`src/rtl/flash_prog_pkg.sv`:
```
// Shared definitions for the NOR flash program/erase core: operation codes,
// FSM states, AMD/CFI command words, write-cycle delays and sizing helpers.
package flash_prog_pkg;

   typedef enum logic [1:0] {
      OP_RESET        = 2'd0,
      OP_PROGRAM      = 2'd1,
      OP_SECTOR_ERASE = 2'd2,
      OP_CHIP_ERASE   = 2'd3
   } op_e;

   typedef enum logic [2:0] {
      S_INIT, S_IDLE, S_SETUP, S_PULSE, S_HOLD, S_BUSY, S_DONE
   } state_e;

   // Unlock/command addresses (word addresses) and command data words
   localparam logic [15:0] CMD_ADDR_555 = 16'h0555;
   localparam logic [15:0] CMD_ADDR_2AA = 16'h02AA;
   localparam logic [15:0] CMD_AA       = 16'h00AA;
   localparam logic [15:0] CMD_55       = 16'h0055;
   localparam logic [15:0] CMD_A0       = 16'h00A0;
   localparam logic [15:0] CMD_80       = 16'h0080;
   localparam logic [15:0] CMD_30       = 16'h0030;
   localparam logic [15:0] CMD_10       = 16'h0010;
   localparam logic [15:0] CMD_F0       = 16'h00F0;

   // Delays in ns: power-up/reset recovery, WE# low, WE# high, RY/BY# valid
   localparam int DELAY_INIT = 300000;
   localparam int DELAY_WP   = 50;
   localparam int DELAY_WPH  = 30;
   localparam int DELAY_BUSY = 500;

   // Number of bits needed to hold the value itself
   function automatic int GET_WIDTH(input int unsigned value);
      int w;
      w = 1;
      for (int i = 1; i < 32; i++)
         if ((value >> i) != 0) w = i + 1;
      return w;
   endfunction

   // Cycle count for a delay, rounded up by one clock
   function automatic int COUNT_OF(input int clk_mhz, input int delay_ns);
      return 1 + clk_mhz * delay_ns / 1000;
   endfunction

endpackage

```
`src/rtl/flash_cmd_rom.sv`:
```
// Command sequence table: maps (operation, step index) to the bus-cycle
// address/data pair and flags the final step of the sequence.
module flash_cmd_rom
   import flash_prog_pkg::*;
#(
   parameter int AW = 23
) (
   input  logic [1:0]    op,
   input  logic [2:0]    idx,
   input  logic [AW-1:0] usr_addr,
   input  logic [15:0]   usr_din,
   output logic [AW-1:0] cmd_addr,
   output logic [15:0]   cmd_data,
   output logic          last
);

   // Table lookup; erase sequences share the first five unlock/setup steps
   always_comb begin
      cmd_addr = '0;
      cmd_data = '0;
      last     = 1'b1;
      case (op)
         OP_RESET: begin
            cmd_addr = usr_addr;
            cmd_data = CMD_F0;
         end
         OP_PROGRAM: begin
            last = 1'b0;
            case (idx)
               3'd0:    begin cmd_addr = AW'(CMD_ADDR_555); cmd_data = CMD_AA; end
               3'd1:    begin cmd_addr = AW'(CMD_ADDR_2AA); cmd_data = CMD_55; end
               3'd2:    begin cmd_addr = AW'(CMD_ADDR_555); cmd_data = CMD_A0; end
               default: begin cmd_addr = usr_addr; cmd_data = usr_din; last = 1'b1; end
            endcase
         end
         default: begin
            last = 1'b0;
            case (idx)
               3'd0:    begin cmd_addr = AW'(CMD_ADDR_555); cmd_data = CMD_AA; end
               3'd1:    begin cmd_addr = AW'(CMD_ADDR_2AA); cmd_data = CMD_55; end
               3'd2:    begin cmd_addr = AW'(CMD_ADDR_555); cmd_data = CMD_80; end
               3'd3:    begin cmd_addr = AW'(CMD_ADDR_555); cmd_data = CMD_AA; end
               3'd4:    begin cmd_addr = AW'(CMD_ADDR_2AA); cmd_data = CMD_55; end
               default: begin
                  last = 1'b1;
                  if (op == OP_SECTOR_ERASE) begin
                     cmd_addr = usr_addr;
                     cmd_data = CMD_30;
                  end else begin
                     cmd_addr = AW'(CMD_ADDR_555);
                     cmd_data = CMD_10;
                  end
               end
            endcase
         end
      endcase
   end

endmodule

```
`src/rtl/flash_prog_core.sv`:
```
// NOR flash write-side core: runs WE#-controlled command sequences for
// program/erase/reset and waits on RY/BY# with a microsecond timeout.
// All pin outputs are registered from next-state decode.
module flash_prog_core
   import flash_prog_pkg::*;
#(
   parameter int CLK_FREQ   = 100,
   parameter int ADDR_BITS  = 24,
   parameter int TIMEOUT_US = 4000000
) (
   input  logic                 clk,
   input  logic                 rst_n,
   input  logic                 cs,
   input  logic [1:0]           op,
   input  logic [ADDR_BITS-2:0] addr,
   input  logic [15:0]          din,
   output logic                 busy,
   output logic                 ack,
   output logic                 err,
   output logic                 flash_ce_n,
   output logic                 flash_oe_n,
   output logic                 flash_we_n,
   output logic                 flash_wp_n,
   output logic                 flash_rst_n,
   input  logic                 flash_ready,
   output logic [ADDR_BITS-2:0] flash_addr,
   input  logic [15:0]          flash_din,
   output logic [15:0]          flash_dout
);

   localparam int AW         = ADDR_BITS - 1;
   localparam int COUNT_INIT = COUNT_OF(CLK_FREQ, DELAY_INIT);
   localparam int COUNT_WP   = COUNT_OF(CLK_FREQ, DELAY_WP);
   localparam int COUNT_WPH  = COUNT_OF(CLK_FREQ, DELAY_WPH);
   localparam int COUNT_BUSY = COUNT_OF(CLK_FREQ, DELAY_BUSY);
   localparam int CNT_W      = GET_WIDTH(COUNT_INIT);
   localparam int PRE_W      = GET_WIDTH(CLK_FREQ);
   localparam int US_W       = GET_WIDTH(TIMEOUT_US);

   localparam logic [CNT_W-1:0] CNT_ONE   = CNT_W'(1);
   localparam logic [CNT_W-1:0] INIT_LAST = CNT_W'(COUNT_INIT - 1);
   localparam logic [CNT_W-1:0] WP_LAST   = CNT_W'(COUNT_WP - 1);
   localparam logic [CNT_W-1:0] WPH_LAST  = CNT_W'(COUNT_WPH - 1);
   localparam logic [CNT_W-1:0] BUSY_LAST = CNT_W'(COUNT_BUSY - 1);
   localparam logic [PRE_W-1:0] PRE_ONE   = PRE_W'(1);
   localparam logic [PRE_W-1:0] PRE_LAST  = PRE_W'(CLK_FREQ - 1);
   localparam logic [US_W-1:0]  US_ONE    = US_W'(1);
   localparam logic [US_W-1:0]  US_LIMIT  = US_W'(TIMEOUT_US);

   state_e           state, state_nx;
   logic [CNT_W-1:0] cnt, cnt_nx;
   logic [PRE_W-1:0] pre, pre_nx;
   logic [US_W-1:0]  us_cnt, us_nx;
   logic [2:0]       idx_r, idx_nx;
   logic             last_r, last_nx;
   logic             ld_req;
   logic [1:0]       op_r;
   logic [AW-1:0]    addr_r;
   logic [15:0]      din_r;
   logic             ce_nx, we_nx, wp_nx, busy_nx, ack_nx, err_nx;
   logic [AW-1:0]    addr_nx;
   logic [15:0]      dout_nx;

   logic             sel_idle;
   logic [1:0]       rom_op;
   logic [2:0]       rom_idx;
   logic [AW-1:0]    rom_usr_addr, rom_addr;
   logic [15:0]      rom_usr_din, rom_data;
   logic             rom_last;

   // Status read-back is reserved; the data bus is not consumed yet
   logic unused_flash_din;
   assign unused_flash_din = ^flash_din;

   // The table is looked up one step ahead: the request itself while idle,
   // otherwise the step after the current one, so pins load on the edge
   // that enters S_SETUP.
   assign sel_idle     = (state == S_IDLE);
   assign rom_op       = sel_idle ? op   : op_r;
   assign rom_idx      = sel_idle ? 3'd0 : idx_r + 3'd1;
   assign rom_usr_addr = sel_idle ? addr : addr_r;
   assign rom_usr_din  = sel_idle ? din  : din_r;

   flash_cmd_rom #(.AW(AW)) u_rom (
      .op       (rom_op),
      .idx      (rom_idx),
      .usr_addr (rom_usr_addr),
      .usr_din  (rom_usr_din),
      .cmd_addr (rom_addr),
      .cmd_data (rom_data),
      .last     (rom_last)
   );

   // Next state, counters and next pin values
   always_comb begin
      state_nx = state;
      cnt_nx   = cnt;
      pre_nx   = pre;
      us_nx    = us_cnt;
      idx_nx   = idx_r;
      last_nx  = last_r;
      ld_req   = 1'b0;
      ce_nx    = 1'b1;
      we_nx    = 1'b1;
      wp_nx    = 1'b0;
      busy_nx  = 1'b1;
      ack_nx   = 1'b0;
      err_nx   = 1'b0;
      addr_nx  = flash_addr;
      dout_nx  = flash_dout;
      case (state)
         S_INIT: begin
            // recovery time counts from the flash's own reset release
            if (flash_rst_n) begin
               if (cnt != INIT_LAST) begin
                  cnt_nx = cnt + CNT_ONE;
               end else if (flash_ready) begin
                  state_nx = S_IDLE;
                  cnt_nx   = '0;
                  busy_nx  = 1'b0;
               end
            end
         end
         S_IDLE: begin
            busy_nx = 1'b0;
            if (cs) begin
               state_nx = S_SETUP;
               ld_req   = 1'b1;
               idx_nx   = 3'd0;
               last_nx  = rom_last;
               addr_nx  = rom_addr;
               dout_nx  = rom_data;
               ce_nx    = 1'b0;
               wp_nx    = 1'b1;
               busy_nx  = 1'b1;
            end
         end
         S_SETUP: begin
            state_nx = S_PULSE;
            cnt_nx   = '0;
            ce_nx    = 1'b0;
            we_nx    = 1'b0;
            wp_nx    = 1'b1;
         end
         S_PULSE: begin
            wp_nx = 1'b1;
            if (cnt == WP_LAST) begin
               state_nx = S_HOLD;
               cnt_nx   = '0;
            end else begin
               cnt_nx = cnt + CNT_ONE;
               ce_nx  = 1'b0;
               we_nx  = 1'b0;
            end
         end
         S_HOLD: begin
            wp_nx = 1'b1;
            if (cnt != WPH_LAST) begin
               cnt_nx = cnt + CNT_ONE;
            end else begin
               cnt_nx = '0;
               if (!last_r) begin
                  state_nx = S_SETUP;
                  idx_nx   = idx_r + 3'd1;
                  last_nx  = rom_last;
                  addr_nx  = rom_addr;
                  dout_nx  = rom_data;
                  ce_nx    = 1'b0;
               end else if (op_r == OP_RESET) begin
                  state_nx = S_DONE;
                  wp_nx    = 1'b0;
                  ack_nx   = 1'b1;
               end else begin
                  state_nx = S_BUSY;
                  pre_nx   = '0;
                  us_nx    = '0;
               end
            end
         end
         S_BUSY: begin
            wp_nx = 1'b1;
            if (cnt != BUSY_LAST) cnt_nx = cnt + CNT_ONE;
            if (pre == PRE_LAST) begin
               pre_nx = '0;
               us_nx  = us_cnt + US_ONE;
            end else begin
               pre_nx = pre + PRE_ONE;
            end
            // RY/BY# is only trusted once tBUSY has elapsed
            if (cnt == BUSY_LAST && flash_ready) begin
               state_nx = S_DONE;
               wp_nx    = 1'b0;
               ack_nx   = 1'b1;
            end else if (us_cnt == US_LIMIT) begin
               state_nx = S_DONE;
               wp_nx    = 1'b0;
               ack_nx   = 1'b1;
               err_nx   = 1'b1;
            end
         end
         S_DONE: begin
            state_nx = S_IDLE;
            busy_nx  = 1'b0;
         end
         default: state_nx = S_INIT;
      endcase
   end

   // Control state and registered pins; reset also holds the flash in reset
   always_ff @(posedge clk or negedge rst_n) begin
      if (!rst_n) begin
         state       <= S_INIT;
         cnt         <= '0;
         pre         <= '0;
         us_cnt      <= '0;
         idx_r       <= '0;
         last_r      <= 1'b0;
         flash_ce_n  <= 1'b1;
         flash_oe_n  <= 1'b1;
         flash_we_n  <= 1'b1;
         flash_wp_n  <= 1'b0;
         flash_rst_n <= 1'b0;
         flash_addr  <= '0;
         flash_dout  <= '0;
         busy        <= 1'b0;
         ack         <= 1'b0;
         err         <= 1'b0;
      end else begin
         state       <= state_nx;
         cnt         <= cnt_nx;
         pre         <= pre_nx;
         us_cnt      <= us_nx;
         idx_r       <= idx_nx;
         last_r      <= last_nx;
         flash_ce_n  <= ce_nx;
         flash_oe_n  <= 1'b1;
         flash_we_n  <= we_nx;
         flash_wp_n  <= wp_nx;
         flash_rst_n <= 1'b1;
         flash_addr  <= addr_nx;
         flash_dout  <= dout_nx;
         busy        <= busy_nx;
         ack         <= ack_nx;
         err         <= err_nx;
      end
   end

   // Request capture; pure data, only meaningful after a request is taken
   always_ff @(posedge clk) begin
      if (ld_req) begin
         op_r   <= op;
         addr_r <= addr;
         din_r  <= din;
      end
   end

endmodule
```
`config.mk`:
```
export PLATFORM = asap7
export DESIGN_NAME = flash_prog_core
export DESIGN_NICKNAME = d
export VERILOG_FILES = /design/src/rtl/flash_prog_pkg.sv /design/src/rtl/flash_cmd_rom.sv /design/src/rtl/flash_prog_core.sv
export SDC_FILE = /design/constraint.sdc
export NUM_CORES = 1
export LEC_CHECK = 0
export BUFFER_PORTS_ARGS = -buffer_cell BUFx2_ASAP7_75t_R
export CAP_MARGIN = 20
export CORE_MARGIN = 1.5
export CORE_UTILIZATION = 50
export CORNER = WC
export CTS_CLUSTER_SIZE = 25
export DETAILED_ROUTE_END_ITERATION = 8
export GPL_TIMING_DRIVEN = 0
export PLACE_DENSITY = 0.75
export SYNTH_ARGS = -nofsm -noshare
export SYNTH_HDL_FRONTEND = slang
export SYNTH_SLANG_ARGS = --single-unit
```
`constraint.sdc`:
```
# times in ps, capacitances in fF
create_clock -name clk -period 530 [get_ports clk]
set_input_delay 53 -clock clk [delete_from_list [all_inputs] [get_ports clk]]
set_output_delay 53 -clock clk [all_outputs]
set_load 10 [all_outputs]
```
# Yosys cells after proc, flatten, opt, wreduce, memory -nomap -nowiden
# Index checks and enable logic that the tools add are counted.
# op_classes
n_reduce_logical,21
n_eq_ne,32
n_mux,85
n_addsub,4
# op_table
op,count
one-hot mux 23 bit (2 select lines),4
2-to-1 mux 23 bit,5
one-hot mux 16 bit (3 select lines),2
2-to-1 mux 15 bit,6
2-to-1 mux 22 bit,4
one-hot mux 15 bit (5 select lines),1
2-to-1 mux 16 bit,4
one-hot mux 16 bit (2 select lines),2
one-hot mux 22 bit (2 select lines),1
2-to-1 mux 3 bit,13
2-to-1 mux 7 bit,4
2-to-1 mux 1 bit,26
"adder 22 x 1 -> 22 bit, second input constant",1
"== test 22 bit, second input constant",1
"!= test 2 bit, second input constant",11
one-hot mux 3 bit (7 select lines),1
"adder 15 x 1 -> 15 bit, second input constant",1
"== test 15 x 3 -> 1 bit, second input constant",1
"== test 15 x 6 -> 1 bit, second input constant",1
"!= test 15 bit, second input constant",1
"!= test 15 x 2 -> 1 bit, second input constant",1
"!= test 15 x 6 -> 1 bit, second input constant",1
one-hot mux 7 bit (2 select lines),1
"== test 3 x 2 -> 1 bit, second input constant",4
26 further kinds,45
# word_totals
word_cells,160
ff_bits,138
output_inout_bits,47

# Longest topological paths before layout
# Gate-level depths: netlist of the first run.
# depth
depth_word,9
ltp_mapped,10
ltp_nobuf,6

# By module
# From an unflattened synthesis of the first run, not the netlist that was laid out.
# hier_totals
hier_cells,879
area_unflattened_um2,116.028
# modules_own_cells
module,area_per_inst_um2,n_inst,cells_per_inst
flash_prog_core,106.492,1,792
flash_cmd_rom,9.535,1,87

# Worst setup path after synthesis of the first run
# No wires, ideal clock.
# synth_path
kind,reg2reg
start,register cnt[6]
end,register us_cnt[1]
path_slack_ps,8.7
setup_ps,39.4
t_required_ps,490.6
n_path_buf,1
t_arrival_ps,481.9
stages_incl_launch_ff,8
cell_sequence,DFFASRHQNx1 > AND4x1 > AND5x2 > AOI21x1 > BUFx3 > OR3x1 > OR4x1 > OAI21x1
# synth_between
elab_chain_len,3
# synth_lines
item,line_no,rtl
from (decl),flash_prog_core.sv:51,"logic [CNT_W-1:0] cnt, cnt_nx;"
from (signal assigned),flash_prog_core.sv:230,cnt <= cnt_nx;
!= test 15 x 2 -> 1 bit,flash_prog_core.sv:158,if (cnt != WPH_LAST) begin
!= test 2 bit (no line),n/a,
AND reduction 5 bit (no line),n/a,
to (signal assigned),flash_prog_core.sv:232,us_cnt <= us_nx;
to (decl),flash_prog_core.sv:53,"logic [US_W-1:0] us_cnt, us_nx;"
# No other way between the ends.
# A chain may end at the register's enable or synchronous reset.

# Worst setup path after layout of the first run
# layout_path
start,register us_cnt[9]
end,register us_cnt[21]
# layout_between
elab_chain_len,3
# layout_lines
item,line_no,rtl
adder 22 x 1 -> 22 bit,flash_prog_core.sv:185,us_nx = us_cnt + US_ONE;
2-to-1 mux 22 bit,flash_prog_core.sv:183,if (pre == PRE_LAST) begin
one-hot mux 22 bit (2 select lines),flash_prog_core.sv:111,case (state)
# No other way between the ends. The select of a mux whose other input is x is not followed.

==> results by group, run 1 <==
Status
  – Status: finished clean

Clock network
  – Clock transition at path regs: 23 ps
  – Worst-skew pair later-pin latency: 124 ps
  – CTS tree: done
  – CTS sink cnt: 138
  – Root Buffer: BUFx4
  – Clk buf depth: 2
  – H-Tree Depth: 4
  – Num CTS Buffers: 17

Timing
  – Hold Fails Final Rpt: 0
  – Crit path time final: 530 ps
  – Setup violations, final: 0
  – Final worst slack: 0.231 ps
  – Max Clk Rate: 1890 MHz
  – Final Skew: 8.77 ps
  – Max-slew headroom: 38.1%
  – Period utilisation layout: 100%
  – RSZ-0062 raised after global routing: true
  – Worst Hold Slack: 3.44 ps
  – Pins Over Slew Limit: 0
  – Worst Tran Pin Value: 198 ps

Drt
  – Residual DRC: 0
  – First-pass iteration count of the detailed router: 4
  – Post-DR wirelength/cell: 1.95 um
  – Detailed router's first-iteration violation count: 200
  – DR vias: 8714
  – DRT antenna net count: 0
  – Overall routed net length: 2430 um
  – Routed vias/inst: 7.00

Final layout
  – Fin cells: 1244
  – Commonest non-fill, non-tap cell in the layout: BUFx2
  – Commonest non-fill, non-tap cells in the layout: 247 x BUFx2, 99 x TIEHIx1, 97 x DFFASRHQNx1
  – Share of cells above drive strength 1: 37.1%
  – N_diodes: 0
  – Layout area overhead: 27.7%
  – Fill cells: 1129
  – Layout net count: 1184
  – Fin util: 65.3%

Hold path
  – Hold Crit Class: primary input to flip-flop
  – WHS Path Cells: 4

Power
  – Flop pwr share: 34.7%
  – Clock Power Share: 51.3%
  – P_int: 410 uW
  – Switch share: 26.6%
  – Peak supply drop: 2.59 mV
  – Combinational power share: 14.0%
  – Leak Pwr: 1770 nW
  – Cell Pwr Density: 3980 mW/mm^2
  – Psw: 149 uW
  – Tot Pwr: 560 uW

Place
  – IO buf count: 90
  – Pre-CTS setup slack: -43.2 ps
  – Dpl cells: 1102
  – Final HPWL DP: 1700 um
  – Gpl congestion: 0.548

Floorplan
  – Initial Util: 51.2%
  – Die height: 17.9 um
  – Core area: 216 um^2
  – # IOs: 108
  – Die Wd: 17.9 um
  – Rows: 54
  – Total die area: 319 um^2

Worst setup path
  – Worst setup EP type: flip-flop
  – Crit path largest cell delay: 107 ps
  – CP cell instances: OR3x1 > OR4x1 > BUFx3 > OR5x1 > INVx1 > AO31x2 > AND3x2
  – Crit path kind: flip-flop to flip-flop
  – Data required, critical path: 621 ps
  – Bufs and invs on worst path: 2
  – Worst path slowest cell: DFFASRHQNx1
  – Arr. time, crit path: 621 ps
  – Worst r2r path cells: 7
  – Worst path top cell family by delay: simple AND/OR/NAND/NOR gates
  – Crit Path Max Fanout: 10
  – Crit path launch type: flip-flop
  – Worst path depth: 7

Synthesis
  – Synthesized flop and latch total: 138
  – Post-synth cell types: 39
  – Synth warnings: 1
  – Syn Inst Count: 804
  – Synth async-reset ratio: 70.3%
  – Top-area cell type share of the netlist area: 33.3%
  – Seq/Total Area, Yosys: 44.1%
  – Top_reg_cell synth: DFFASRHQNx1
  – Post-Syn Area: 110 um^2
  – Post-synthesis xor/xnor area fraction: 1.45%
  – Post-synthesis simple-gate area fraction: 24.8%
  – Avg Inst Size Synth: 0.137 um^2
  – Leading post-synthesis cells by cell area: DFFASRHQNx1 33%, DFFHQNx1 11%, AO21x1 5.7%, NOR2x1 4.9%, NAND2x1 3.9%
  – Yosys top cell by area: DFFASRHQNx1
  – Adder-Cell Fraction of Synth Area: 0%
  – Largest family of logic cells by synthesized area: simple AND/OR/NAND/NOR gates
  – Compound-cell area share of the yosys netlist: 20.2%

Global route
  – Grt ovf: 0
  – Global-route wire length before repair: 3890 um
  – Total GRT Usage: 9.06%
  – Largest net degree at the start of global routing: 38
  – Vias in the first global route: 7880

Flow run
  – Maximum Capacitance Violations: 0
-- flip-flops by register name (all words and copies together) (netlist names), 2 cells and up --
| name | flops |
|---|---|
| addr_r | 23 |
| cnt | 15 |
| din_r | 16 |
| flash_addr | 23 |
| flash_dout | 16 |
| idx_r | 3 |
| op_r | 2 |
| pre | 7 |
| state | 3 |
| us_cnt | 22 |
-- path summary, 6_finish.rpt --
path,startpoint,endpoint,slack (ps)
min in group asynchronous,rst_n,flash_addr[18],14
hold / removal,cs,busy,3
hold reg to reg,flash_addr[5],flash_addr[5],83
setup / recovery,us_cnt[9],us_cnt[21],0.2
setup reg to reg,us_cnt[9],us_cnt[21],0.2
max in group asynchronous,rst_n,flash_addr[3],411
-- power by group through the flow --
stage | logic [mW] | clock network, mW | registers (mW)
3_3_place_gp | 0.0541 | 0 | 0.205
5_1_grt | 0.0825 | 0.297 | 0.195
6_report | 0.0786 | 0.287 | 0.194
4_1_cts | 0.0771 | 0.290 | 0.194
3_5_place_dp | 0.0559 | 0 | 0.204
2_1_floorplan | 0.0431 | 0 | 0.203
-- per-layer routing --
layer	wire length [um]	share of wire (%)	global-route usage, %	up-vias
M1	-	-	-	3336
M2	892	37	21.3	4719
M3	1230	51	18.8	589
M4	239	9.8	2.03	70
M5	67	2.8	2.00	0
M6	0	0	0	0
M7	0	0	0	-
-- cells in the mapped netlist (all sizes together) (8+ instances only) --
cell type,count
INV,82
DFFHQN,41
AND4,16
BUF,79
OR4,20
NOR2,62
OR3,46
OR2,13
AND5,8
AND3,29
OA211,31
AND2,25
AO21,73
DFFASRHQN,97
OR5,21
AOI21,8
OAI21,36
NAND2,49
AO32,17
OA21,11
-- logic make-up (layout without fill, tap and decap cells) --
| group | after synthesis | after routing |
|---|---|---|
| DFF | 138 | 138 |
| and+or+nand+nor | 291 | 291 |
| AOI/OAI and AO/OA | 203 | 203 |
| xor gates and xnor gates | 10 | 10 |
| other | 1 | 99 |
| buffers and inverters | 161 | 395 |
-- cell type report --
class                      count  area (um^2)  share of cell area [%]
buffer                        78         6.97                    4.94
clock buffer                  23         5.37                    3.81
clock inverter                 9         1.84                    1.30
inverter                      82         3.62                    2.57
multi-input combinational    504         51.6                    36.6
sequential                   138         48.7                    34.6
tap                          108         3.15                    2.23
tie                           99         4.33                    3.07
timing repair buffer         203         15.4                    10.9
-- tightest hold or removal path, delay by kind of cell --
kind                   cells  cell delay, ps
AOI/OAI and AO/OA          2              51
buffers and inverters      1              29
and+or+nand+nor            1              15
-- through the flow --
step                      setup TNS (ps)  cell area (um^2)
final                                  0               141
after global routing               -16.2               141
after CTS                              0               140
after detailed placement           -1003               125
after global placement              -833               124
after floorplan                        0               115
-- timing repair --
item	in CTS	in global routing
setup buffers	19	8
hold endpoints to repair	76	0
pin swaps	1	7
gates resized for setup	9	10
hold buffers	84	0
setup endpoints to repair	58	49
Note: power is estimated with default switching activity, not from simulation.
==> inputs of run 2 (changes only) <==
Settings changed: PLACE_DENSITY 0.75 to unset, PLACE_DENSITY_LB_ADDON set to 0.05.
==> results by group, run 2 (synthesis results as in run 1) <==
Final layout
  – Share of cells above drive strength 1: 37.7% (was 37.1%)
  – Largest registers: addr_r x23, flash_addr x23, us_cnt x22 (unchanged)
  – Commonest non-fill, non-tap cells in the layout: 255 x BUFx2, 99 x TIEHIx1, 97 x DFFASRHQNx1 (was 247 x BUFx2, 99 x TIEHIx1, 97 x DFFASRHQNx1)
  – Fin cells: 1256 (was 1244)
  – Fill cells: 1227 (was 1129)
  – Commonest non-fill, non-tap cell in the layout: BUFx2 (unchanged)
  – Layout net count: 1196 (was 1184)
  – N_diodes: 0 (unchanged)
  – Fin area: 141 um^2 (about the same)
  – Fin util: 65.2% (was 65.3%)
  – Layout area overhead: 27.4% (was 27.7%)

Floorplan
  – Rows: 54 (unchanged)
  – Total die area: 319 um^2 (unchanged)
  – Die height: 17.9 um (unchanged)
  – Core area: 216 um^2 (unchanged)
  – # IOs: 108 (unchanged)
  – Initial Util: 51.2% (unchanged)
  – Die Wd: 17.9 um (unchanged)

Timing
  – Final Skew: 9.08 ps (was 8.77 ps)
  – Worst Tran Pin Value: 115 ps (was 198 ps)
  – Max-slew headroom: 64.2% (was 38.1%)
  – Setup_tns: 0 ps (unchanged)
  – Pins Over Slew Limit: 0 (unchanged)
  – Max Clk Rate: 1910 MHz (was 1890 MHz)
  – RSZ-0062 raised after global routing: false (was true)
  – Hold Fails Final Rpt: 0 (unchanged)
  – Setup violations, final: 0 (unchanged)
  – Crit path time final: 522 ps (was 530 ps)
  – Period utilisation layout: 98.6% (was 100%)

Clock network
  – CTS tree: done (unchanged)
  – Root Buffer: BUFx4 (unchanged)
  – H-Tree Depth: 4 (unchanged)
  – Num CTS Buffers: 17 (unchanged)
  – Worst-skew pair later-pin latency: 125 ps (was 124 ps)
  – Clk buf depth: 2 (unchanged)
  – CTS sink cnt: 138 (unchanged)
  – Clock transition at path regs: 25 ps (was 23 ps)

Drt
  – First-pass iteration count of the detailed router: 4 (unchanged)
  – Detailed router's first-iteration violation count: 167 (was 200)
  – Residual DRC: 0 (unchanged)
  – DRT antenna net count: 0 (unchanged)
  – Post-DR wirelength/cell: 1.97 um (was 1.95 um)
  – Routed vias/inst: 6.90 (was 7.00)
  – Overall routed net length: 2470 um (was 2430 um)
  – DR vias: 8662 (was 8714)

Power
  – Leak Pwr: 1780 nW (was 1770 nW)
  – Psw: 145 uW (was 149 uW)
  – P_int: 383 uW (was 410 uW)
  – Cell Pwr Density: 3770 mW/mm^2 (was 3980 mW/mm^2)
  – Switch share: 27.4% (was 26.6%)
  – Peak supply drop: 1.84 mV (was 2.59 mV)
  – Tot Pwr: 530 uW (was 560 uW)
  – Flop pwr share: 36.7% (was 34.7%)
  – Clock Power Share: 48.2% (was 51.3%)
  – Combinational power share: 15.0% (was 14.0%)

Global route
  – Vias in the first global route: 8112 (was 7880)
  – Total GRT Usage: 9.45% (was 9.06%)
  – Global-route wire length before repair: 3980 um (was 3890 um)
  – Largest net degree at the start of global routing: 45 (was 38)
  – Grt ovf: 0 (unchanged)

Hold path
  – Hold Crit Class: primary input to flip-flop (unchanged)
  – WHS Path Cells: 4 (unchanged)

Worst setup path
  – Arr. time, crit path: 613 ps (was 621 ps)
  – Data required, critical path: 621 ps (about the same)
  – Crit path launch type: flip-flop (unchanged)
  – Worst r2r path cells: 9 (was 7)
  – Crit path kind: flip-flop to flip-flop (unchanged)
  – Crit Path Max Fanout: 10 (unchanged)
  – Worst setup EP type: flip-flop (unchanged)

Status
  – Status: finished clean (unchanged)

Flow run
  – Maximum Capacitance Violations: 0 (unchanged)

Place
  – Final HPWL DP: 1730 um (was 1700 um)
  – Area after DPL: 125 um^2 (about the same)
  – Gpl congestion: 0.570 (was 0.548)
  – Dpl cells: 1102 (unchanged)
  – IO buf count: 90 (unchanged)
==> run 2: cell types whose count changed in the layout (fill, tap and decap cells not counted), sizes merged <==
cell	before	now
BUF	304	315
CKINVDC	4	1
INV	87	91
==> run 2: power by group through the flow <==
stage               registers, mW  logic (mW)  clock network [mW]
finish                      0.195      0.0797               0.256
detailed placement          0.204      0.0564                   0
floorplan                   0.203      0.0431                   0
global route                0.195      0.0836               0.266
CTS                         0.195      0.0781               0.257
global placement            0.205      0.0544                   0
==> run 2: layout make-up <==
cell class | instances | area [um^2] | area share, %
repair buffers | 215 | 16.4 | 11.7
tie cells | 99 | 4.33 | 3.08
multi-input cells | 504 | 51.6 | 36.7
flip-flops and latches | 138 | 48.7 | 34.7
plain buffers | 78 | 7.01 | 4.99
clock inverters | 10 | 1.17 | 0.830
inverters | 82 | 3.62 | 2.57
clock buffers | 22 | 4.59 | 3.27
well taps | 108 | 3.15 | 2.24
==> run 2: repair_timing <==
action,CTS,global route
pin swaps,6,4
hold buffers,84,0
resized for setup,11,8
setup buffers,31,8
hold endpoints to repair,144,0
setup endpoints to repair,66,39
==> run 2: stage by stage <==
| step | hold slack (ps) | worst slack, ps |
|---|---|---|
| final | 8.94 | 7.61 |
| after global routing | 2.38 | 0.202 |
| after CTS | 3.03 | 1.36 |
| after detailed placement | 63.7 | -43.2 |
| after global placement | 82.5 | -41.8 |
| after floorplan | 10.2 | 8.75 |
==> run 2: worst paths after layout <==
kind | startpoint | end | slack (ps)
setup / recovery | cnt[6] | cnt[12] | 8
hold / removal | cs | busy | 9
setup reg to reg | cnt[6] | cnt[12] | 8
hold reg to reg | flash_addr[5] | flash_addr[5] | 83
max in group asynchronous | rst_n | flash_addr[5] | 436
min in group asynchronous | rst_n | flash_dout[11] | 20
==> run 2: per-layer routing <==
metal / vias up / wire (um) / GRT usage (%)
M1: 3360 / - / -
M2: 4793 / 963 / 21.8
M3: 432 / 1270 / 19.9
M4: 77 / 168 / 1.78
M5: 0 / 73 / 2.53
M6: 0 / 0 / 0
M7: - / 0 / 0
==> run 2: worst max-delay path, stage by stage, from the launching register on <==
cell	delay, ps
DFFASRHQNx1	94
BUFx3	36
AND4x1	49
AND3x1	51
AND5x2	71
OR2x2	35
BUFx4f	38
BUFx4f	43
OA211x2	46
BUFx6f	24
==> inputs of run 3 (changes only) <==
Settings changed: CTS_BUF_LIST set to BUFx16f_ASAP7_75t_R.
==> results by group, run 3 (synthesis results as in run 1) <==
Status
  – Status: finished clean (unchanged)

Floorplan
  – Rows: 54 (unchanged)
  – Total die area: 319 um^2 (unchanged)
  – Die Wd: 17.9 um (unchanged)
  – Core area: 216 um^2 (unchanged)
  – Die height: 17.9 um (unchanged)
  – # IOs: 108 (unchanged)
  – Initial Util: 51.2% (unchanged)

Timing
  – Max-slew headroom: 66.4% (was 64.2%)
  – Final worst slack: 6.90 ps (was 7.61 ps)
  – Setup_tns: 0 ps (unchanged)
  – Final Skew: 7.50 ps (was 9.08 ps)
  – Worst Tran Pin Value: 108 ps (was 115 ps)
  – Hold Fails Final Rpt: 0 (unchanged)
  – Pins Over Slew Limit: 0 (unchanged)
  – Setup violations, final: 0 (unchanged)
  – Max Clk Rate: 1910 MHz (about the same)
  – Crit path time final: 523 ps (was 522 ps)
  – Worst Hold Slack: 4.74 ps (was 8.94 ps)
  – Period utilisation layout: 98.7% (was 98.6%)

Final layout
  – Layout area overhead: 23.3% (was 27.4%)
  – N_diodes: 0 (unchanged)
  – Fin area: 136 um^2 (was 141 um^2)
  – Fin util: 63.1% (was 65.2%)
  – Largest registers: addr_r x23, flash_addr x23, us_cnt x22 (unchanged)
  – Commonest non-fill, non-tap cells in the layout: 167 x BUFx2, 99 x TIEHIx1, 97 x DFFASRHQNx1 (was 255 x BUFx2, 99 x TIEHIx1, 97 x DFFASRHQNx1)
  – Layout net count: 1110 (was 1196)
  – Commonest non-fill, non-tap cell in the layout: BUFx2 (unchanged)
  – Share of cells above drive strength 1: 32.5% (was 37.7%)

Drt
  – Detailed router's first-iteration violation count: 178 (was 167)
  – DR vias: 8264 (was 8662)
  – First-pass iteration count of the detailed router: 4 (unchanged)
  – DRT antenna net count: 0 (unchanged)
  – Overall routed net length: 2420 um (was 2470 um)
  – Post-DR wirelength/cell: 2.06 um (was 1.97 um)
  – Routed vias/inst: 7.06 (was 6.90)
  – Residual DRC: 0 (unchanged)

Global route
  – Grt ovf: 0 (unchanged)
  – Global-route wire length before repair: 3860 um (was 3980 um)
  – Vias in the first global route: 7652 (was 8112)
  – Total GRT Usage: 9.21% (was 9.45%)
  – Largest net degree at the start of global routing: 45 (unchanged)

Clock network
  – CTS tree: done (unchanged)
  – Clock transition at path regs: 18 ps (was 25 ps)
  – Num CTS Buffers: 17 (unchanged)
  – Root Buffer: BUFx16f (was BUFx4)
  – Clk buf depth: 2 (unchanged)
  – H-Tree Depth: 4 (unchanged)
  – CTS sink cnt: 138 (unchanged)
  – Worst-skew pair later-pin latency: 83 ps (was 125 ps)

Place
  – Pre-CTS setup slack: -43.2 ps (unchanged)
  – IO buf count: 90 (unchanged)
  – Area after DPL: 125 um^2 (unchanged)
  – Gpl congestion: 0.570 (unchanged)
  – Final HPWL DP: 1730 um (unchanged)

Worst setup path
  – Arr. time, crit path: 594 ps (was 613 ps)
  – Crit path kind: flip-flop to flip-flop (unchanged)
  – Crit path launch type: flip-flop (unchanged)
  – Crit path largest cell delay: 93 ps (was 94 ps)
  – Crit Path Max Fanout: 6 (was 10)
  – Worst setup EP type: flip-flop (unchanged)
  – Data required, critical path: 601 ps (was 621 ps)
  – Cell mode on critical path: OR5x1 (was BUFx4f)
  – CP cell instances: AND4x1 > AND5x2 > AOI21x1 > BUFx2 > OR5x1 > OR5x1 > AND3x2 (was BUFx3 > AND4x1 > AND3x1 > AND5x2 > OR2x2 > BUFx4f > BUFx4f > OA211x2 > BUFx6f)
  – Worst path slowest cell: OR5x1 (was DFFASRHQNx1)

Power
  – Cell Pwr Density: 4310 mW/mm^2 (was 3770 mW/mm^2)
  – Leak Pwr: 1740 nW (was 1780 nW)
  – Peak supply drop: 2.32 mV (was 1.84 mV)

Flow run
  – Maximum Capacitance Violations: 0 (unchanged)

Hold path
  – Hold Crit Class: primary input to flip-flop (unchanged)
-- run 3: cell count changes in the layout (fill, tap and decap cells not counted), sizes merged --
cell  before  now
BUF      315  226
INV       91   94
-- run 3: metal layers --
metal / GRT usage [%] / wire length, um
M7: 0 / 0
M6: 0 / 0
M5: 2.49 / 70
M4: 1.92 / 159
M3: 19.1 / 1240
M2: 21.3 / 948
-- run 3: final cells by class --
cell class / count / area, um^2
fill: 1221 / 79.7
multi-input combinational: 504 / 51.6
sequential: 138 / 48.7
timing repair buffer: 129 / 10.2
buffer: 78 / 7.03
clock buffer: 19 / 6.09
tie: 99 / 4.33
inverter: 82 / 3.62
tap: 108 / 3.15
clock inverter: 13 / 1.31
-- run 3: critical path: cells and delay by family, from the launching register on --
| family | cells | cell delay (ps) |
|---|---|---|
| AND/OR/NAND/NOR | 5 | 337 |
| flip-flops | 1 | 91 |
| buffers and inverters | 1 | 44 |
| AO/OA/AOI/OAI | 1 | 38 |
-- run 3: path summary, 6_finish.rpt --
check	startpoint	end	slack [ps]	cells after the start
max	cnt[6]	us_cnt[21]	7	7
min	din[12]	din_r[12]	5	2
max reg2reg	cnt[6]	us_cnt[21]	7	7
min reg2reg	flash_addr[5]	flash_addr[5]	83	1
max in group asynchronous	rst_n	flash_we_n	417	4
min in group asynchronous	rst_n	flash_addr[9]	15	3
-- run 3: metrics by stage --
stage | instances | power (mW)
floorplan | 902 | 0.246
global placement | 1100 | 0.259
detailed placement | 1102 | 0.261
CTS | 1164 | 0.586
global route | 1170 | 0.602
finish | 1170 | 0.587
-- run 3: report_power, final --
| group | switching, mW | internal [mW] |
|---|---|---|
| Sequential | 0.00477 | 0.191 |
| Combinational | 0.0346 | 0.0377 |
| Clock | 0.117 | 0.201 |
-- run 3: what timing repair did --
| action | CTS | global route |
|---|---|---|
| resized for setup | 7 | 11 |
| setup buffers | 28 | 6 |
| hold buffers | 3 | 0 |
| setup endpoints to repair | 60 | 46 |
| pin swaps | 6 | 6 |
| hold endpoints to repair | 17 | 0 |
